**config.mk**
```make
export PLATFORM = asap7
export DESIGN_NAME = adat_sample_scheduler
export DESIGN_NICKNAME = d
export VERILOG_FILES = /design/src/rtl/adat_sample_scheduler.sv
export SDC_FILE = /design/constraint.sdc
export NUM_CORES = 1
export LEC_CHECK = 0
export BUFFER_PORTS_ARGS = -buffer_cell BUFx2_ASAP7_75t_R
export CAP_MARGIN = 10
export CORE_ASPECT_RATIO = 1.2
export CORE_MARGIN = 0.5
export CORE_UTILIZATION = 40
export CORNER = BC
export DETAILED_ROUTE_END_ITERATION = 12
export PLACE_DENSITY = 0.66
export SETUP_SLACK_MARGIN = 5.0
export SYNTH_ARGS = -nofsm -noshare
export SYNTH_HDL_FRONTEND = slang
export SYNTH_SLANG_ARGS = --single-unit
```
**constraint.sdc**
```tcl
# times in ps, capacitances in fF
create_clock -name i_clk -period 280 [get_ports i_clk]
set_input_delay 28 -clock i_clk [delete_from_list [all_inputs] [get_ports i_clk]]
set_output_delay 28 -clock i_clk [all_outputs]
set_load 10 [all_outputs]
```
**src/rtl/adat_sample_scheduler.sv**
```systemverilog
// ADAT frame-to-beat scheduler: captures one 8-channel frame and streams the
// enabled slots one per handshake, in normal or S/MUX2 slot order.
module adat_sample_scheduler #(
  parameter int OVR_CNT_W = 8
) (
  input  logic                 i_clk,
  input  logic                 i_rst,
  input  logic [7:0][23:0]     i_channels,
  input  logic                 i_valid,
  input  logic                 i_locked,
  input  logic [7:0]           i_ch_mask,
  input  logic                 i_smux2,
  output logic [23:0]          o_data,
  output logic [2:0]           o_ch,
  output logic                 o_sub,
  output logic                 o_last,
  output logic                 o_valid,
  input  logic                 i_ready,
  output logic                 o_overrun,
  output logic [OVR_CNT_W-1:0] o_overrun_cnt
);

  typedef enum logic {IDLE = 1'b0, SEND = 1'b1} state_t;

  state_t           state, state_nxt;
  logic [7:0][23:0] sh_data;
  logic             sh_smux2;
  logic [7:0]       sh_pend;   // slots still to send, indexed by position in slot order
  logic [7:0]       cap_ord;
  logic [7:0]       src_ord, rest;
  logic             src_smux, found, load;
  logic [2:0]       pos, phys;
  logic [23:0]      sel_data;
  logic             hs, capture, drop;

  // Slot position -> physical channel; S/MUX2 sends evens first, then odds.
  function automatic logic [2:0] slot_phys(input logic [2:0] p, input logic smux);
    return smux ? {p[1:0], p[2]} : p;
  endfunction

  for (genvar p = 0; p < 8; p++) begin : g_ord
    assign cap_ord[p] = i_ch_mask[slot_phys(3'(p), i_smux2)];
  end

  assign hs      = o_valid && i_ready;
  assign capture = i_valid && i_locked && (state == IDLE || (hs && o_last));
  assign drop    = i_valid && i_locked && state == SEND && !(hs && o_last);

  // First beat of a fresh capture comes straight from the inputs, later beats from shadow.
  always_comb begin
    src_smux = capture ? i_smux2 : sh_smux2;
    src_ord  = capture ? cap_ord : sh_pend;
    pos      = '0;
    found    = 1'b0;
    for (int i = 0; i < 8; i++) begin
      if (src_ord[i] && !found) begin
        pos   = 3'(i);
        found = 1'b1;
      end
    end
    phys     = slot_phys(pos, src_smux);
    rest     = src_ord & ~(8'd1 << pos);
    sel_data = capture ? i_channels[phys] : sh_data[phys];
  end

  always_comb begin
    state_nxt = state;
    load      = 1'b0;
    case (state)
      IDLE: begin
        if (capture && found) begin
          state_nxt = SEND;
          load      = 1'b1;
        end
      end
      SEND: begin
        if (!i_locked) begin
          state_nxt = IDLE;
        end else if (capture) begin
          if (found) load = 1'b1;
          else       state_nxt = IDLE;
        end else if (hs) begin
          if (o_last) state_nxt = IDLE;
          else        load = 1'b1;
        end
      end
      default: state_nxt = IDLE;
    endcase
  end

  always_ff @(posedge i_clk or negedge i_rst) begin
    if (!i_rst) state <= IDLE;
    else        state <= state_nxt;
  end

  always_ff @(posedge i_clk or negedge i_rst) begin
    if (!i_rst) begin
      sh_data       <= '0;
      sh_smux2      <= 1'b0;
      sh_pend       <= '0;
      o_data        <= '0;
      o_ch          <= '0;
      o_sub         <= 1'b0;
      o_last        <= 1'b0;
      o_valid       <= 1'b0;
      o_overrun     <= 1'b0;
      o_overrun_cnt <= '0;
    end else begin
      if (capture) begin
        sh_data  <= i_channels;
        sh_smux2 <= i_smux2;
      end
      if (load) begin
        o_data  <= sel_data;
        o_ch    <= src_smux ? {1'b0, phys[2:1]} : phys;
        o_sub   <= src_smux & phys[0];
        o_last  <= (rest == 8'd0);
        sh_pend <= rest;
      end
      o_valid   <= (state_nxt == SEND);
      o_overrun <= drop;
      if (drop && o_overrun_cnt != '1) o_overrun_cnt <= o_overrun_cnt + OVR_CNT_W'(1);
    end
  end

endmodule

```
**asap7_excerpts/config.mk**
```make
# Some lines of asap7/config.mk
# The design's config.mk overrides what is set with ?=.
export DONT_USE_CELLS          = *x1p*_ASAP7* *xp*_ASAP7*
export DONT_USE_CELLS          += SDF* ICG*
export MIN_ROUTING_LAYER       ?= M2
export MIN_CLK_ROUTING_LAYER   ?= M4
export MAX_ROUTING_LAYER       ?= M7
```
**asap7_excerpts/tech.lef**
```lef
# Some lines of asap7/lef/asap7_tech_1x_201209.lef
LAYER M2
  TYPE ROUTING ;
  DIRECTION HORIZONTAL ;
  WIDTH 0.018 ;
  PITCH 0.045 0.036 ;
END M2
LAYER M3
  TYPE ROUTING ;
  DIRECTION VERTICAL ;
  PITCH 0.036 ;
  WIDTH 0.018 ;
END M3
LAYER M4
  TYPE ROUTING ;
  DIRECTION HORIZONTAL ;
  PITCH 0.048 ;
  WIDTH 0.024 ;
END M4
LAYER M5
  TYPE ROUTING ;
  DIRECTION VERTICAL ;
  PITCH 0.048 ;
  WIDTH 0.024 ;
END M5
LAYER M6
  TYPE ROUTING ;
  DIRECTION HORIZONTAL ;
  PITCH 0.064 ;
  WIDTH 0.032 ;
END M6
LAYER M7
  TYPE ROUTING ;
  DIRECTION VERTICAL ;
  PITCH 0.064 ;
  WIDTH 0.032 ;
  TYPE ROUTING ;
  DIRECTION VERTICAL ;
END M7
# Some lines of asap7/lef/asap7sc7p5t_28_R_1x_220121a.lef
SITE asap7sc7p5t
  CLASS CORE ;
  SIZE 0.054 BY 0.270 ;
END asap7sc7p5t
```
**asap7_excerpts/setRC.tcl**
```tcl
# Some lines of asap7/setRC.tcl
# kohm/um and fF/um, for estimates until the routed wires are extracted.
set_layer_rc -layer M2 -resistance 4.62311E-02 -capacitance 1.84542E-01
set_layer_rc -layer M3 -resistance 3.63251E-02 -capacitance 1.53955E-01
set_layer_rc -layer M4 -resistance 2.03083E-02 -capacitance 1.89434E-01
set_layer_rc -layer M5 -resistance 1.93005E-02 -capacitance 1.71593E-01
set_layer_rc -layer M6 -resistance 1.18619E-02 -capacitance 1.76146E-01
set_layer_rc -layer M7 -resistance 1.25311E-02 -capacitance 1.47030E-01
set_wire_rc -signal -resistance 3.23151E-02 -capacitance 1.73323E-01
set_wire_rc -clock -resistance 5.13971E-02 -capacitance 1.44549E-01
```
**asap7_excerpts/cells.lib**
```liberty
/* Excerpt of the cell library that the flow read, with its values unchanged. It holds, for a
   selection of cell families, the type with the most total area after synthesis of run 1. It also
   covers part of the worst setup path after layout of run 1. Some of that path's arcs have their
   delay table, with only the index points near the path's slews and loads. Where several tables fit
   an arc's edges, the slowest sets its delay; tables that set no delay on this path are left out.
   Units and nominal conditions, the same in each file, are given once. Everything else is left out.
   */
/* asap7/lib/NLDM/asap7sc7p5t_AO_RVT_FF_nldm_211120.lib.gz */
library (asap7sc7p5t_AO_RVT_FF_nldm_211120) {
  delay_model : table_lookup;
  capacitive_load_unit (1,ff);
  leakage_power_unit : "1pW";
  time_unit : "1ps";
  voltage_unit : "1V";
  nom_temperature : 0;
  nom_voltage : 0.77;
  operating_conditions (PVT_0P77V_0C) {
    process : 1;
    temperature : 0;
    voltage : 0.77;
  }
  lu_table_template (delay_template_7x7_x1) {
    variable_1 : input_net_transition;
    variable_2 : total_output_net_capacitance;
  }
  cell (AO21x1_ASAP7_75t_R) {
    area : 0.08748;
    leakage_power () {
      value : 82.0151;
    }
    pin (Y) {
      direction : output;
      function : "(A1 * A2) + (B)";
    }
    pin (A1) {
      direction : input;
      capacitance : 0.620008;
    }
    pin (A2) {
      direction : input;
      capacitance : 0.634173;
    }
    pin (B) {
      direction : input;
      capacitance : 0.634463;
    }
  }
  cell (AOI211x1_ASAP7_75t_R) {
    area : 0.17496;
    pin (Y) {
      direction : output;
      function : "(!A1 * !B * !C) + (!A2 * !B * !C)";
      timing () {
        related_pin : "B";
        timing_sense : negative_unate;
        timing_type : combinational;
        when : "(!A1 * A2 * !C)";
        cell_fall (delay_template_7x7_x1) {
          index_1 ("10, 20");
          index_2 ("0.72, 1.44");
          values ( \
            "8.09396, 9.86091", \
            "10.3934, 12.6352" \
          );
        }
      }
    }
    pin (A1) {
      direction : input;
      capacitance : 0.91577;
    }
    pin (A2) {
      direction : input;
      capacitance : 0.997;
    }
    pin (B) {
      direction : input;
      capacitance : 0.975073;
    }
    pin (C) {
      direction : input;
      capacitance : 1.05968;
    }
  }
}
/* asap7/lib/NLDM/asap7sc7p5t_INVBUF_RVT_FF_nldm_220122.lib.gz */
library (asap7sc7p5t_INVBUF_RVT_FF_nldm_211120) {
  lu_table_template (delay_template_7x7_x1) {
    variable_1 : input_net_transition;
    variable_2 : total_output_net_capacitance;
  }
  cell (BUFx6f_ASAP7_75t_R) {
    area : 0.1458;
    pin (Y) {
      direction : output;
      function : "A";
      timing () {
        related_pin : "A";
        timing_sense : positive_unate;
        timing_type : combinational;
        cell_fall (delay_template_7x7_x1) {
          index_1 ("20, 40");
          index_2 ("11.52, 23.04, 46.08");
          values ( \
            "20.795, 25.6444, 34.9128", \
            "25.426, 30.38, 39.6808" \
          );
        }
      }
    }
    pin (A) {
      direction : input;
      capacitance : 1.33316;
    }
  }
}
/* asap7/lib/NLDM/asap7sc7p5t_OA_RVT_FF_nldm_211120.lib.gz */
library (asap7sc7p5t_OA_RVT_FF_nldm_211120) {
  lu_table_template (delay_template_7x7_x1) {
    variable_1 : input_net_transition;
    variable_2 : total_output_net_capacitance;
  }
  cell (OA33x2_ASAP7_75t_R) {
    area : 0.1458;
    pin (Y) {
      direction : output;
      function : "(A1 * B1) + (A1 * B2) + (A1 * B3) + (A2 * B1) + (A2 * B2) + (A2 * B3) + (A3 * B1) + (A3 * B2) + (A3 * B3)";
      timing () {
        related_pin : "A3";
        timing_sense : positive_unate;
        timing_type : combinational;
        when : "(!A1 * !A2 * B1 * B2 * B3)";
        cell_fall (delay_template_7x7_x1) {
          index_1 ("5, 10");
          index_2 ("1.44, 2.88, 5.76");
          values ( \
            "28.3322, 31.3823, 36.2283", \
            "29.5233, 32.5743, 37.414" \
          );
        }
      }
    }
    pin (A1) {
      direction : input;
      capacitance : 0.578531;
    }
    pin (A2) {
      direction : input;
      capacitance : 0.549407;
    }
    pin (A3) {
      direction : input;
      capacitance : 0.613542;
    }
    pin (B1) {
      direction : input;
      capacitance : 0.612837;
    }
    pin (B2) {
      direction : input;
      capacitance : 0.593412;
    }
    pin (B3) {
      direction : input;
      capacitance : 0.648884;
    }
  }
}
/* asap7/lib/NLDM/asap7sc7p5t_SIMPLE_RVT_FF_nldm_211120.lib.gz */
library (asap7sc7p5t_SIMPLE_RVT_FF_nldm_250407) {
  lu_table_template (delay_template_7x7) {
    variable_1 : input_net_transition;
    variable_2 : total_output_net_capacitance;
  }
  cell (AND2x2_ASAP7_75t_R) {
    area : 0.08748;
    cell_leakage_power : 91.3895;
    leakage_power () {
      value : 91.3895;
    }
    pin (Y) {
      direction : output;
      function : "(A * B)";
      timing () {
        related_pin : "B";
        timing_sense : positive_unate;
        timing_type : combinational;
        cell_fall (delay_template_7x7) {
          index_1 ("5, 10, 20");
          index_2 ("1.44, 2.88, 5.76");
          values ( \
            "13.9294, 16.1726, 19.993", \
            "15.5715, 17.8149, 21.6388", \
            "18.7696, 20.9977, 24.8384" \
          );
        }
      }
    }
    pin (A) {
      direction : input;
      capacitance : 0.565527;
    }
    pin (B) {
      direction : input;
      capacitance : 0.577011;
    }
  }
  cell (NOR2x1_ASAP7_75t_R) {
    area : 0.08748;
    cell_leakage_power : 45.8729;
    leakage_power () {
      value : 45.8729;
    }
    pin (Y) {
      direction : output;
      function : "(!A * !B)";
    }
    pin (A) {
      direction : input;
      capacitance : 1.08944;
    }
    pin (B) {
      direction : input;
      capacitance : 1.10419;
    }
  }
}
/* asap7/lib/NLDM/asap7sc7p5t_SEQ_RVT_FF_nldm_220123.lib */
library (asap7sc7p5t_SEQ_RVT_FF_nldm_220123) {
  lu_table_template (delay_template_7x7) {
    variable_1 : input_net_transition;
    variable_2 : total_output_net_capacitance;
  }
  cell (DFFASRHQNx1_ASAP7_75t_R) {
    area : 0.37908;
    leakage_power () {
      value : 190.671;
    }
    pin (QN) {
      direction : output;
      function : "IQN";
      timing () {
        related_pin : "CLK";
        timing_sense : non_unate;
        timing_type : rising_edge;
        cell_fall (delay_template_7x7) {
          index_1 ("10, 20, 40");
          index_2 ("2.88, 5.76, 11.52");
          values ( \
            "48.2945, 57.9249, 73.4601", \
            "51.0991, 60.73, 76.2625", \
            "55.2367, 64.8754, 80.4174" \
          );
        }
      }
    }
    pin (CLK) {
      direction : input;
      capacitance : 0.503152;
    }
    pin (D) {
      direction : input;
      capacitance : 0.623429;
    }
    pin (RESETN) {
      direction : input;
      capacitance : 0.802909;
    }
    pin (SETN) {
      direction : input;
      capacitance : 1.16446;
    }
    ff (IQN,IQNN) {
      clear : "!SETN";
      clocked_on : "CLK";
      next_state : "!D";
      preset : "!RESETN";
    }
  }
}
```
Yosys cells after proc, flatten, opt, wreduce, memory -nomap -nowiden:

Index checks and enable logic that the tools add are counted.

* add/subtract/negate cells: 1
* magnitude comparators: 7
* equal/unequal tests: 1
* shift-type cells: 1
* muxes and demuxes: 53
* bitwise gates (word level): 4
* reduce and logical (&&, ||, !) cells: 25

Operator list (count)
* 24-bit binary-select mux with 3-bit select: 2
* 24-bit 2-to-1 mux: 3
* 3-bit 2-to-1 mux: 12
* 1-bit 2-to-1 mux: 25
* 3-bit by 4-bit less-than comparator with 1-bit output, second input constant: 6
* 1-bit binary-select mux with 3-bit select: 6
* 1-bit logical AND: 15
* 8-bit by 1-bit adder with 8-bit output, second input constant: 1
* 8-bit bitwise AND: 1
* 1-bit zero test: 8
* 8-bit zero test: 1
* 8-bit 2-to-1 mux: 1
* 8-bit != test, second input constant: 1
* 8-bit inverter: 1
* 1-bit by 3-bit left shift with 8-bit output, first input constant: 1
* 2-bit by 4-bit less-than comparator with 1-bit output, second input constant: 1
* 2-bit 2-to-1 mux: 2
* 1-bit case mux with 2 select lines: 2
* 1-bit bitwise AND: 1
* 1-bit logical OR: 1
* 1-bit inverter: 1

* register bits after elaboration: 240
* input bits: 206
* output and inout bits: 39
* word-level logic and storage cells: 109

Longest topological paths before layout:

Gate-level depths: netlist of run 1.

* word-level depth: 31
* mapped depth: 14
* gate-level depth less buffers: 11

Least setup slack after synthesis of run 1:

Ideal clock, no wire load.

* path kind: reg2reg
* start point: register o_last
* end point: register o_data[17]
* library setup time: 15.3 ps
* arrival: 301.4 ps
* data required time: 264.7 ps
* slack: -36.7 ps
* cell stages (with the launch flop): 15
* path buffers: 4
* period minus slack after synthesis: 316.7 ps
* cells stage by stage: DFFASRHQNx1 > INVx3 > AO21x1 > BUFx3 > AND2x2 > BUFx3 > AO221x1 > AO21x2 > AO22x2 > BUFx6f > BUFx4f > AND2x2 > AO21x1 > OA222x2 > AOI211x1

* longest elaborated chain between the ends: 30
* elaborated cells on any way between the ends: 48
* classes of those cells: 30 x mux; 18 x reduce/logical

RTL lines
* start, declared: line 16 `output logic o_last,`
* start signal, assigned: line 117 `o_last <= (rest == 8'd0);`
* 1-bit logical AND: line 46 `assign capture = i_valid && i_locked && (state == IDLE || (hs && o_last));`
* 1-bit logical OR: line 46
* 1-bit logical AND: line 46
* 8-bit 2-to-1 mux: line 52 `src_ord = capture ? cap_ord : sh_pend;`
* 1-bit 2-to-1 mux: line 56 `if (src_ord[i] && !found) begin`
* 1-bit zero test: line 56
* 1-bit logical AND: line 56
* 1-bit 2-to-1 mux: line 56
* [... 14 more ...]
* 1-bit 2-to-1 mux: line 56
* 1-bit zero test: line 56
* 1-bit logical AND: line 56
* 3-bit 2-to-1 mux or 1-bit 2-to-1 mux (tied branches): line 56
* 3-bit 2-to-1 mux or 1-bit 2-to-1 mux (tied branches): line 38, 80
* 24-bit binary-select mux with 3-bit select or 1-bit 2-to-1 mux (tied branches): line 63, 79
* 24-bit 2-to-1 mux (implied by the code) or 1-bit 2-to-1 mux (tied branches): line 63, 77
* 24-bit 2-to-1 mux or 1-bit case mux with 2 select lines (tied branches): line 63, 69
* end signal, assigned: line 114 `o_data <= sel_data;`
* end, declared: line 13 `output logic [23:0] o_data,`

Several ways; a longest one is shown, not always the timed one. The select of a mux whose other input is x is not followed.
A chain may end at the register's enable or synchronous reset.

Final worst setup path of run 1:

* start point: register o_last
* end point: register o_data[7]

Same word-level chain as after synthesis.

Use of the excerpt's cells after synthesis of run 1:

Instances and area
* DFFASRHQNx1: count 239, total area 90.600 um^2
* AND2x2: count 329, total area 28.781 um^2
* AO21x1: count 307, total area 26.856 um^2
* NOR2x1: count 199, total area 17.409 um^2
* OA33x2: count 49, total area 7.144 um^2
* AOI211x1: count 23, total area 4.024 um^2
* BUFx6f: count 6, total area 0.875 um^2
* other types (32): count 330, total area 30.618 um^2
* all cells: count 1482, total area 206.307 um^2

Cell delays on the worst setup path of the routed design of run 1:

With extracted wires. A load is pins plus wire; the timer also models wire resistance, so a delay can differ from the table's value at that load.

* path kind: reg2reg
* clock arrival at the launching flip-flop: 65.5 ps

Arc by arc
* DFFASRHQNx1: timing arc CLK to QN, edge in and out rise to fall, wire delay to the input 0.0 ps, input transition 11.9 ps, fanout 2, output load 2.94 fF, cell delay 48.9 ps, output arrival 114.4 ps
* INVx3: timing arc A to Y, edge in and out fall to rise, wire delay to the input 0.4 ps, input transition 27.7 ps, fanout 3, output load 2.57 fF, cell delay 10.1 ps, output arrival 124.9 ps
* AOI21x1: timing arc A2 to Y, edge in and out rise to fall, wire delay to the input 0.1 ps, input transition 12.1 ps, fanout 7, output load 5.20 fF, cell delay 16.2 ps, output arrival 141.3 ps
* BUFx3: timing arc A to Y, edge in and out fall to fall, wire delay to the input 0.6 ps, input transition 28.5 ps, fanout 7, output load 6.15 fF, cell delay 23.4 ps, output arrival 165.3 ps
* OA21x2: timing arc A1 to Y, edge in and out fall to fall, wire delay to the input 0.4 ps, input transition 14.4 ps, fanout 2, output load 1.30 fF, cell delay 18.8 ps, output arrival 184.5 ps
* OA211x2: timing arc A1 to Y, edge in and out fall to fall, wire delay to the input 0.1 ps, input transition 7.7 ps, fanout 1, output load 1.32 fF, cell delay 22.6 ps, output arrival 207.2 ps
* OAI21x1: timing arc A1 to Y, edge in and out fall to rise, wire delay to the input 0.1 ps, input transition 10.8 ps, fanout 4, output load 3.81 fF, cell delay 17.2 ps, output arrival 224.5 ps
* AOI22x1: timing arc B2 to Y, edge in and out rise to fall, wire delay to the input 0.4 ps, input transition 28.3 ps, fanout 5, output load 6.06 fF, cell delay 25.0 ps, output arrival 249.9 ps
* BUFx6f: timing arc A to Y, edge in and out fall to fall, wire delay to the input 0.6 ps, input transition 37.5 ps, fanout 11, output load 15.21 fF, cell delay 24.2 ps, output arrival 274.7 ps
* BUFx4f: timing arc A to Y, edge in and out fall to fall, wire delay to the input 5.4 ps, input transition 25.2 ps, fanout 12, output load 9.24 fF, cell delay 22.1 ps, output arrival 302.2 ps
* AND2x2: timing arc B to Y, edge in and out fall to fall, wire delay to the input 2.8 ps, input transition 18.7 ps, fanout 1, output load 0.75 fF, cell delay 17.3 ps, output arrival 322.3 ps
* OA33x2: timing arc A3 to Y, edge in and out fall to fall, wire delay to the input 0.1 ps, input transition 5.6 ps, fanout 1, output load 2.55 fF, cell delay 30.6 ps, output arrival 353.0 ps
* AOI21x1: timing arc A1 to Y, edge in and out fall to rise, wire delay to the input 0.6 ps, input transition 15.6 ps, fanout 1, output load 1.38 fF, cell delay 10.9 ps, output arrival 364.4 ps
* AOI211x1: timing arc B to Y, edge in and out rise to fall, wire delay to the input 0.2 ps, input transition 19.6 ps, fanout 1, output load 0.81 fF, cell delay 10.6 ps, output arrival 375.2 ps

* arrival: 375.2 ps
* data required time: 339.1 ps
* slack: -36.1 ps

==> results of run 1 <==
==> sequential cells by signal, indices dropped and copies added (netlist names), 3 cells and up <==
register / cells
sh_data: 192
o_data: 24
o_overrun_cnt: 8
sh_pend: 7
o_ch: 3
==> logic make-up (layout without fill, tap and decap cells) <==
logic type / count (synthesis) / in the layout / synth area share, %
AND/OR/NAND/NOR: 576 / 576 / 24.6
flip-flops: 239 / 239 / 43.9
AO/OA/AOI/OAI: 491 / 491 / 25.3
adder cells (fa/ha/maj): 1 / 1 / 0.0636
buffers and inverters: 168 / 990 / 5.61
other: 1 / 239 / 0.0212
XOR/XNOR: 6 / 6 / 0.466
==> worst min-delay path, cell delays in order <==
cell	delay, ps
BUFx2	11
BUFx2	13
BUFx2	13
AO21x1	15
==> final cells by class <==
cell class / count / area share (%)
well taps: 182 / 1.81
repair buffers: 914 / 24.9
clock inverters: 5 / 0.165
inverters: 50 / 0.768
tie cells: 239 / 3.58
multi-input cells: 1074 / 35.9
clock buffers: 21 / 1.84
flip-flops and latches: 239 / 31.0
==> metrics by stage <==
stage | hold slack [ps] | instance area [um^2] | instances
finish | 0.378 | 292 | 2724
global route | -0.981 | 292 | 2724
CTS | -23.0 | 282 | 2611
detailed placement | 39.6 | 243 | 2140
global placement | 39.0 | 243 | 2140
floorplan | 11.1 | 217 | 1720
==> timing repair <==
action | CTS | global route
pin swaps | 4 | 21
gates cloned | 2 | 8
hold buffers | 437 | 100
resized for setup | 16 | 38
setup buffers | 6 | 6
setup endpoints to repair | 107 | 159
hold endpoints to repair | 263 | 98
==> synth_stat cells <==
cell type and count:
AND5x1 1, INVx1 47, AO21x1 307, NOR3x1 1
OR5x1 2, OR2x2 4, OA211x2 3, OR3x1 14
OR4x1 3, AND4x1 1, MAJx2 1, AO21x2 1
AO22x1 2, OA21x2 37, OA31x2 1, TIEHIx1 1
AOI22x1 2, AO22x2 1, NAND3x1 2, AOI211x1 23
OA33x2 49, INVx2 2, OA222x2 23, OAI21x1 10
AO221x1 1, NOR2x1 199, AOI221x1 1, DFFASRHQNx1 239
AOI21x1 29, AND2x2 329, AND3x1 7, NAND2x1 13
OA22x2 1, BUFx3 14, BUFx4f 2, BUFx6f 6
INVx3 1, BUFx2 96, XNOR2x2 6
==> power by group <==
| group | internal, mW | switching (mW) |
|---|---|---|
| clock | 0.545 | 0.489 |
| combinational | 3.93 | 3.31 |
| sequential | 2.17 | 0.476 |
==> path summary, 6_finish.rpt <==
| path | slack (ps) | cells after the start | endpoint | from |
|---|---|---|---|---|
| worst max-delay path | -36 | 13 | o_data[7]$_DFFE_PN0P_ | o_last$_DFFE_PN0P_ |
| worst min-delay path | 0.4 | 4 | sh_data[67]$_DFFE_PN0P_ | i_channels[67] |
| worst max register to register | -36 | 13 | o_data[7]$_DFFE_PN0P_ | o_last$_DFFE_PN0P_ |
| worst min register to register | 39 | 1 | o_overrun_cnt[7]$_DFFE_PN0P_ | o_overrun_cnt[7]$_DFFE_PN0P_ |
| max in group asynchronous | 192 | 5 | sh_data[160]$_DFFE_PN0P_ | i_rst |
| min in group asynchronous | 11 | 4 | sh_data[85]$_DFFE_PN0P_ | i_rst |
==> per-layer routing <==
metal  vias up  GRT usage, %  share of wire, %
M7           -             0                 0
M6           0             0                 0
M5           0          2.53               3.0
M4         182          3.07                13
M3        1546          22.8                45
M2       10200          33.0                39
M1        6933             -                 -
==> metrics, run 1 <==
fillers 2669; Starting Density 40.6%; Leak Pwr 159 nW; area of the multi-input gates 105 um^2; Site Rows 91; Die X-Extent 21.7 um; total chip power 10.9 mW; crit-path max FO 12; initial DRC count 507; total track usage 12.4%; maximum vdd ir drop 10.3 mV; Synth Warn # 1; hold crit path type input port to flop; DR WL/cell 2.28 um; Mapped Cells 1482; TritonCTS Sinks 239; Worst Max-Slew Pin Slew 280 ps; Synth Area per Inst 0.139 um^2; final setup fails 63; CTS tree built; Max Clock Freq 3.16 GHz; Ports 245; most common cell after layout, fill and taps aside BUFx2; crit path time final 316 ps; GPL Wtd Cong 0.588; setup TNS -1439 ps; Post-Syn Area 206 um^2; Tcrit/Tclk final 113%; M2 Routed Length 2.41 mm; Max Cap Viol 0; Worst slew margin 12.4%; Final WS setup -36.1 ps; Pre-antenna DRT Iters 4; via count 18800; RSZ-0062 raised after global routing yes; violated checks negative setup slack; FF+latch area 90.6 um^2; share of layout cells above drive strength 1 55.3%; Yosys reg bits 239; Worst Setup Start Kind flop; top-area cell type share of the netlist area 43.9%; CP arrival 375 ps; Crit path top cell by count AOI21x1; library cells used by synthesis 39; Root Driver BUFx8; most frequent cells in the layout BUFx2 (783), AND2x2 (317), AO21x1 (306), DFFASRHQNx1 (239), TIEHIx1 (239); Reg clk slew, reported paths 15 ps; Post-DP HPWL 4.11 mm; htree depth 1; required time of the critical path 339 ps; I/O Buffers 244; crit-path cells INVx3, AOI21x1, BUFx3, OA21x2, OA211x2, OAI21x1, AOI22x1, BUFx6f, BUFx4f, AND2x2, OA33x2, AOI21x1, AOI211x1; largest net degree at the start of global routing 118; vias per cell 6.91; cts bufs inserted 15; final WL 6.21 mm; first-pass GRT wire length 9.04 mm; WS Path Type flop to flop; Final Util 57.5%; M4 WL 815 um; Seq/Total Area, Yosys 43.9%; post-synth top area cell DFFASRHQNx1; Ant. Diodes 0; max incr delay on CP 49 ps; CP Buf/Inv Count 4; grt ovf 0; Pwr per Cell Area 37300 mW/mm^2; Area Overhead vs Synth 41.7%; Routed Antenna Nets 0; die area 562 um^2; core area 508 um^2; Crit. End Element flop; Synth area leaders DFFASRHQNx1 (44%), AND2x2 (14%), AO21x1 (13%); Critical-path top delay cell DFFASRHQNx1; Top Family by Delay on Critical Path compound AO/OA/AOI/OAI gates; buffer depth of the longest clock path 3; DRC viols 0; M3 WL post-DR 2.80 mm; status complete, but fails checks; Die Y 25.9 um; clk_skew 5.64 ps; dpl ws -31.0 ps; worst skew pair latency 66 ps; nets 2739; final hold vios 0; Max Slew Vio Count 0; vias in the first global route 16900
No activity file was read; power rests on OpenSTA's default activity.
==> run 2, diff against run 1 <==
--- a/config.mk
+++ b/config.mk
@@ -7,12 +7,11 @@
 export LEC_CHECK = 0
 export BUFFER_PORTS_ARGS = -buffer_cell BUFx2_ASAP7_75t_R
 export CAP_MARGIN = 10
-export CORE_ASPECT_RATIO = 1.2
 export CORE_MARGIN = 0.5
-export CORE_UTILIZATION = 40
+export CORE_UTILIZATION = 58
 export CORNER = BC
 export DETAILED_ROUTE_END_ITERATION = 12
-export PLACE_DENSITY = 0.66
+export PLACE_DENSITY = 0.85
 export SETUP_SLACK_MARGIN = 5.0
 export SYNTH_ARGS = -nofsm -noshare
 export SYNTH_HDL_FRONTEND = slang
==> constraint.sdc (replaced) <==
# times in ps, capacitances in fF
create_clock -name i_clk -period 360 [get_ports i_clk]
set_input_delay 36 -clock i_clk [delete_from_list [all_inputs] [get_ports i_clk]]
set_output_delay 36 -clock i_clk [all_outputs]
set_load 10 [all_outputs]
==> run 2 against run 1 <==
Count of clock-buffer cells in the layout is 29 higher. Sequential power is 22% lower. Sequential share of layout area is 0.67 points higher. The flow finishes with violations (negative hold slack, negative setup slack). Combinational power is 26% lower.
==> metrics, run 2 (synthesis gave the netlist of run 1 again) <==
FF+latch area 90.6 um^2 (unchanged); Post-DP Area 234 um^2 (-3.7%); dpl ws 16.5 ps (+47.6 ps); Final WS setup -23.7 ps (+12.5 ps); top flop regs sh_data x192, o_data x24, o_overrun_cnt x8; final WL 6.25 mm (+0.68%); Leak Pwr 152 nW (-4.9%); Root Driver BUFx4; hold crit path type input port to asynchronous set/reset pin; switching power of the nets 3.31 mW (-23%); share of layout cells above drive strength 1 54.7% (-0.56 points); part of the total power dissipated in the clock network 12.0% (+2.5 points); Ant. Diodes 0 (unchanged); Hold WS -6.40 ps (-6.78 ps); Crit. End Element flop; Final Util 81.7% (+24 points); internal power 5.15 mW (-22%); largest net degree at the start of global routing 115 (-2.5%); Reg clk slew, reported paths 12 ps (-3 ps); total track usage 17.3% (+4.8 points); nets 2709 (-1.1%); Worst Max-Slew Pin Slew 301 ps (+20.9 ps); fillers 1355 (-49%); status complete, but fails checks; final hold vios 3 (+3); required time of the critical path 420 ps (+81 ps); r2r endpoint sh_data[108]$_DFFE_PN0P_; Routed Antenna Nets 0 (unchanged); die area 394 um^2 (-30%); CP arrival 444 ps (+69 ps); max incr delay on CP 57 ps (+8 ps); clk_skew 5.05 ps (-0.591 ps); CTS tree built; Worst Setup Start Kind flop; Area Overhead vs Synth 38.7%; Critical-path top delay cell DFFASRHQNx1; most frequent cells in the layout BUFx2 (827), AND2x2 (328), AO21x1 (306), DFFASRHQNx1 (239), TIEHIx1 (239); Max Slew Vio Count 0 (unchanged); worst reg2reg path depth 7 (-6); DRC viols 0 (unchanged); Tcrit/Tclk final 107% (-6.3 points); Ports 245 (unchanged); Net Sw Frac 39.1% (-0.075 points); crit-path cells AO21x2, AND2x6, BUFx6f, BUFx12f, NOR2x1, AO21x1, BUFx2; area of the multi-input gates 104 um^2 (-0.74%); Max Cap Viol 0 (unchanged); CP Buf/Inv Count 3 (-1); TritonCTS Sinks 239 (unchanged); vias in the first global route 17000 (+0.69%); worst r2r src o_valid$_DFF_PN0_; maximum vdd ir drop 10.9 mV (+5.3%); WS Path Type flop to flop; Pwr per Cell Area 29600 mW/mm^2 (-21%); Starting Density 58.9% (+18 points); GPL Wtd Cong 0.637 (+8.3%); combinational power share 63.5% (-2.8 points); Seq pwr share 24.5% (+0.3 points); worst skew pair latency 75 ps (+9 ps); Max Clock Freq 2.61 GHz (-18%); crit path time final 384 ps (+67.5 ps); initial DRC count 640 (+26%); largest reg by FF count sh_data; cts bufs inserted 29 (+14); max reg flops 192 (unchanged); htree depth 1 (unchanged); first-pass GRT wire length 8.65 mm (-4.3%); most common cell after layout, fill and taps aside BUFx2; final setup fails 29 (-54%); Top Family by Delay on Critical Path buffers and inverters; core area 350 um^2 (-31%); R2R setup slack -24 ps (+12 ps); vias per cell 7.32 (+5.9%); DR WL/cell 2.35 um (+3.0%); Pre-antenna DRT Iters 6 (+2); I/O Buffers 244 (unchanged); grt ovf 0 (unchanged); Die Y 19.9 um (-23%); via count 19500 (+3.4%); Site Rows 69 (-24%); post-route cell area 286 um^2 (-2.1%); crit-path max FO 114 (+102); Post-DP HPWL 3.60 mm (-12%); Worst slew margin 5.84% (-6.5 points); buffer depth of the longest clock path 3 (unchanged); violated checks negative hold slack, negative setup slack; Die X-Extent 19.9 um (-8.6%)
-- run 2: changes by cell type in the layout (fill, tap and decap cells not counted), sizes merged --
| cell | delta |
|---|---|
| AOI21 | +1 |
| BUF | -16 |
| CKINVDC | +1 |
| INV | -4 |
-- run 2: tightest hold or removal path, cell delays in order --
cell and delay [ps]:
BUFx2 10, BUFx2 11, BUFx5 26
-- run 2: metal layers --
layer,wire length [um],up-vias,GRT usage [%]
M1,-,6887,-
M2,1620,10200,35.6
M3,3420,2115,39.8
M4,923,320,3.84
M5,285,4,4.52
M6,1,0,0
M7,0,-,0
-- run 2: how the worst max path moves through the flow --
stage / endpoint / depth (start not counted) / slack (ps) / start
final: sh_data[108]$_DFFE_PN0P_ / 7 / -24 / o_valid$_DFF_PN0_
after global routing: sh_data[136]$_DFFE_PN0P_ / 7 / -17 / o_valid$_DFF_PN0_
after CTS: o_data[12]$_DFFE_PN0P_ / 13 / 15 / o_last$_DFFE_PN0P_
after detailed placement: o_data[12]$_DFFE_PN0P_ / 13 / 17 / i_smux2
after global placement: o_data[18]$_DFFE_PN0P_ / 12 / 21 / i_smux2
after floorplan: o_data[17]$_DFFE_PN0P_ / 14 / 43 / o_last$_DFFE_PN0P_
-- run 2: cell type report --
class | count | area share (%)
clock buffers | 50 | 3.02
clock inverters | 2 | 0.143
inverters | 50 | 0.785
multi-input cells | 1075 | 36.4
flip-flops and latches | 239 | 31.7
well taps | 138 | 1.41
tie cells | 239 | 3.65
repair buffers | 869 | 22.9
-- run 2: per-stage QoR --
step	power, mW	std cells	hold slack [ps]	TNS (ps)
4_1_cts	8.10	2494	-25.4	0
5_1_grt	8.62	2662	-0.201	-271
3_5_place_dp	6.73	2025	40.2	0
3_3_place_gp	6.68	2025	39.0	0
2_1_floorplan	6.19	1720	19.1	0
6_report	8.46	2662	-6.40	-436
-- run 2: repair_timing --
| item | CTS | global route |
|---|---|---|
| hold endpoints to repair | 221 | 81 |
| setup endpoints to repair | 0 | 64 |
| setup buffers | 0 | 4 |
| resized for setup | 0 | 5 |
| hold buffers | 417 | 163 |
-- run 2: power groups by stage --
stage / combinational (mW) / clock (mW) / sequential [mW]
after global routing: 5.49 / 1.04 / 2.09
after floorplan: 4.17 / 0 / 2.01
after CTS: 5.04 / 1.00 / 2.05
after global placement: 4.62 / 0 / 2.06
after detailed placement: 4.66 / 0 / 2.07
final: 5.37 / 1.01 / 2.07
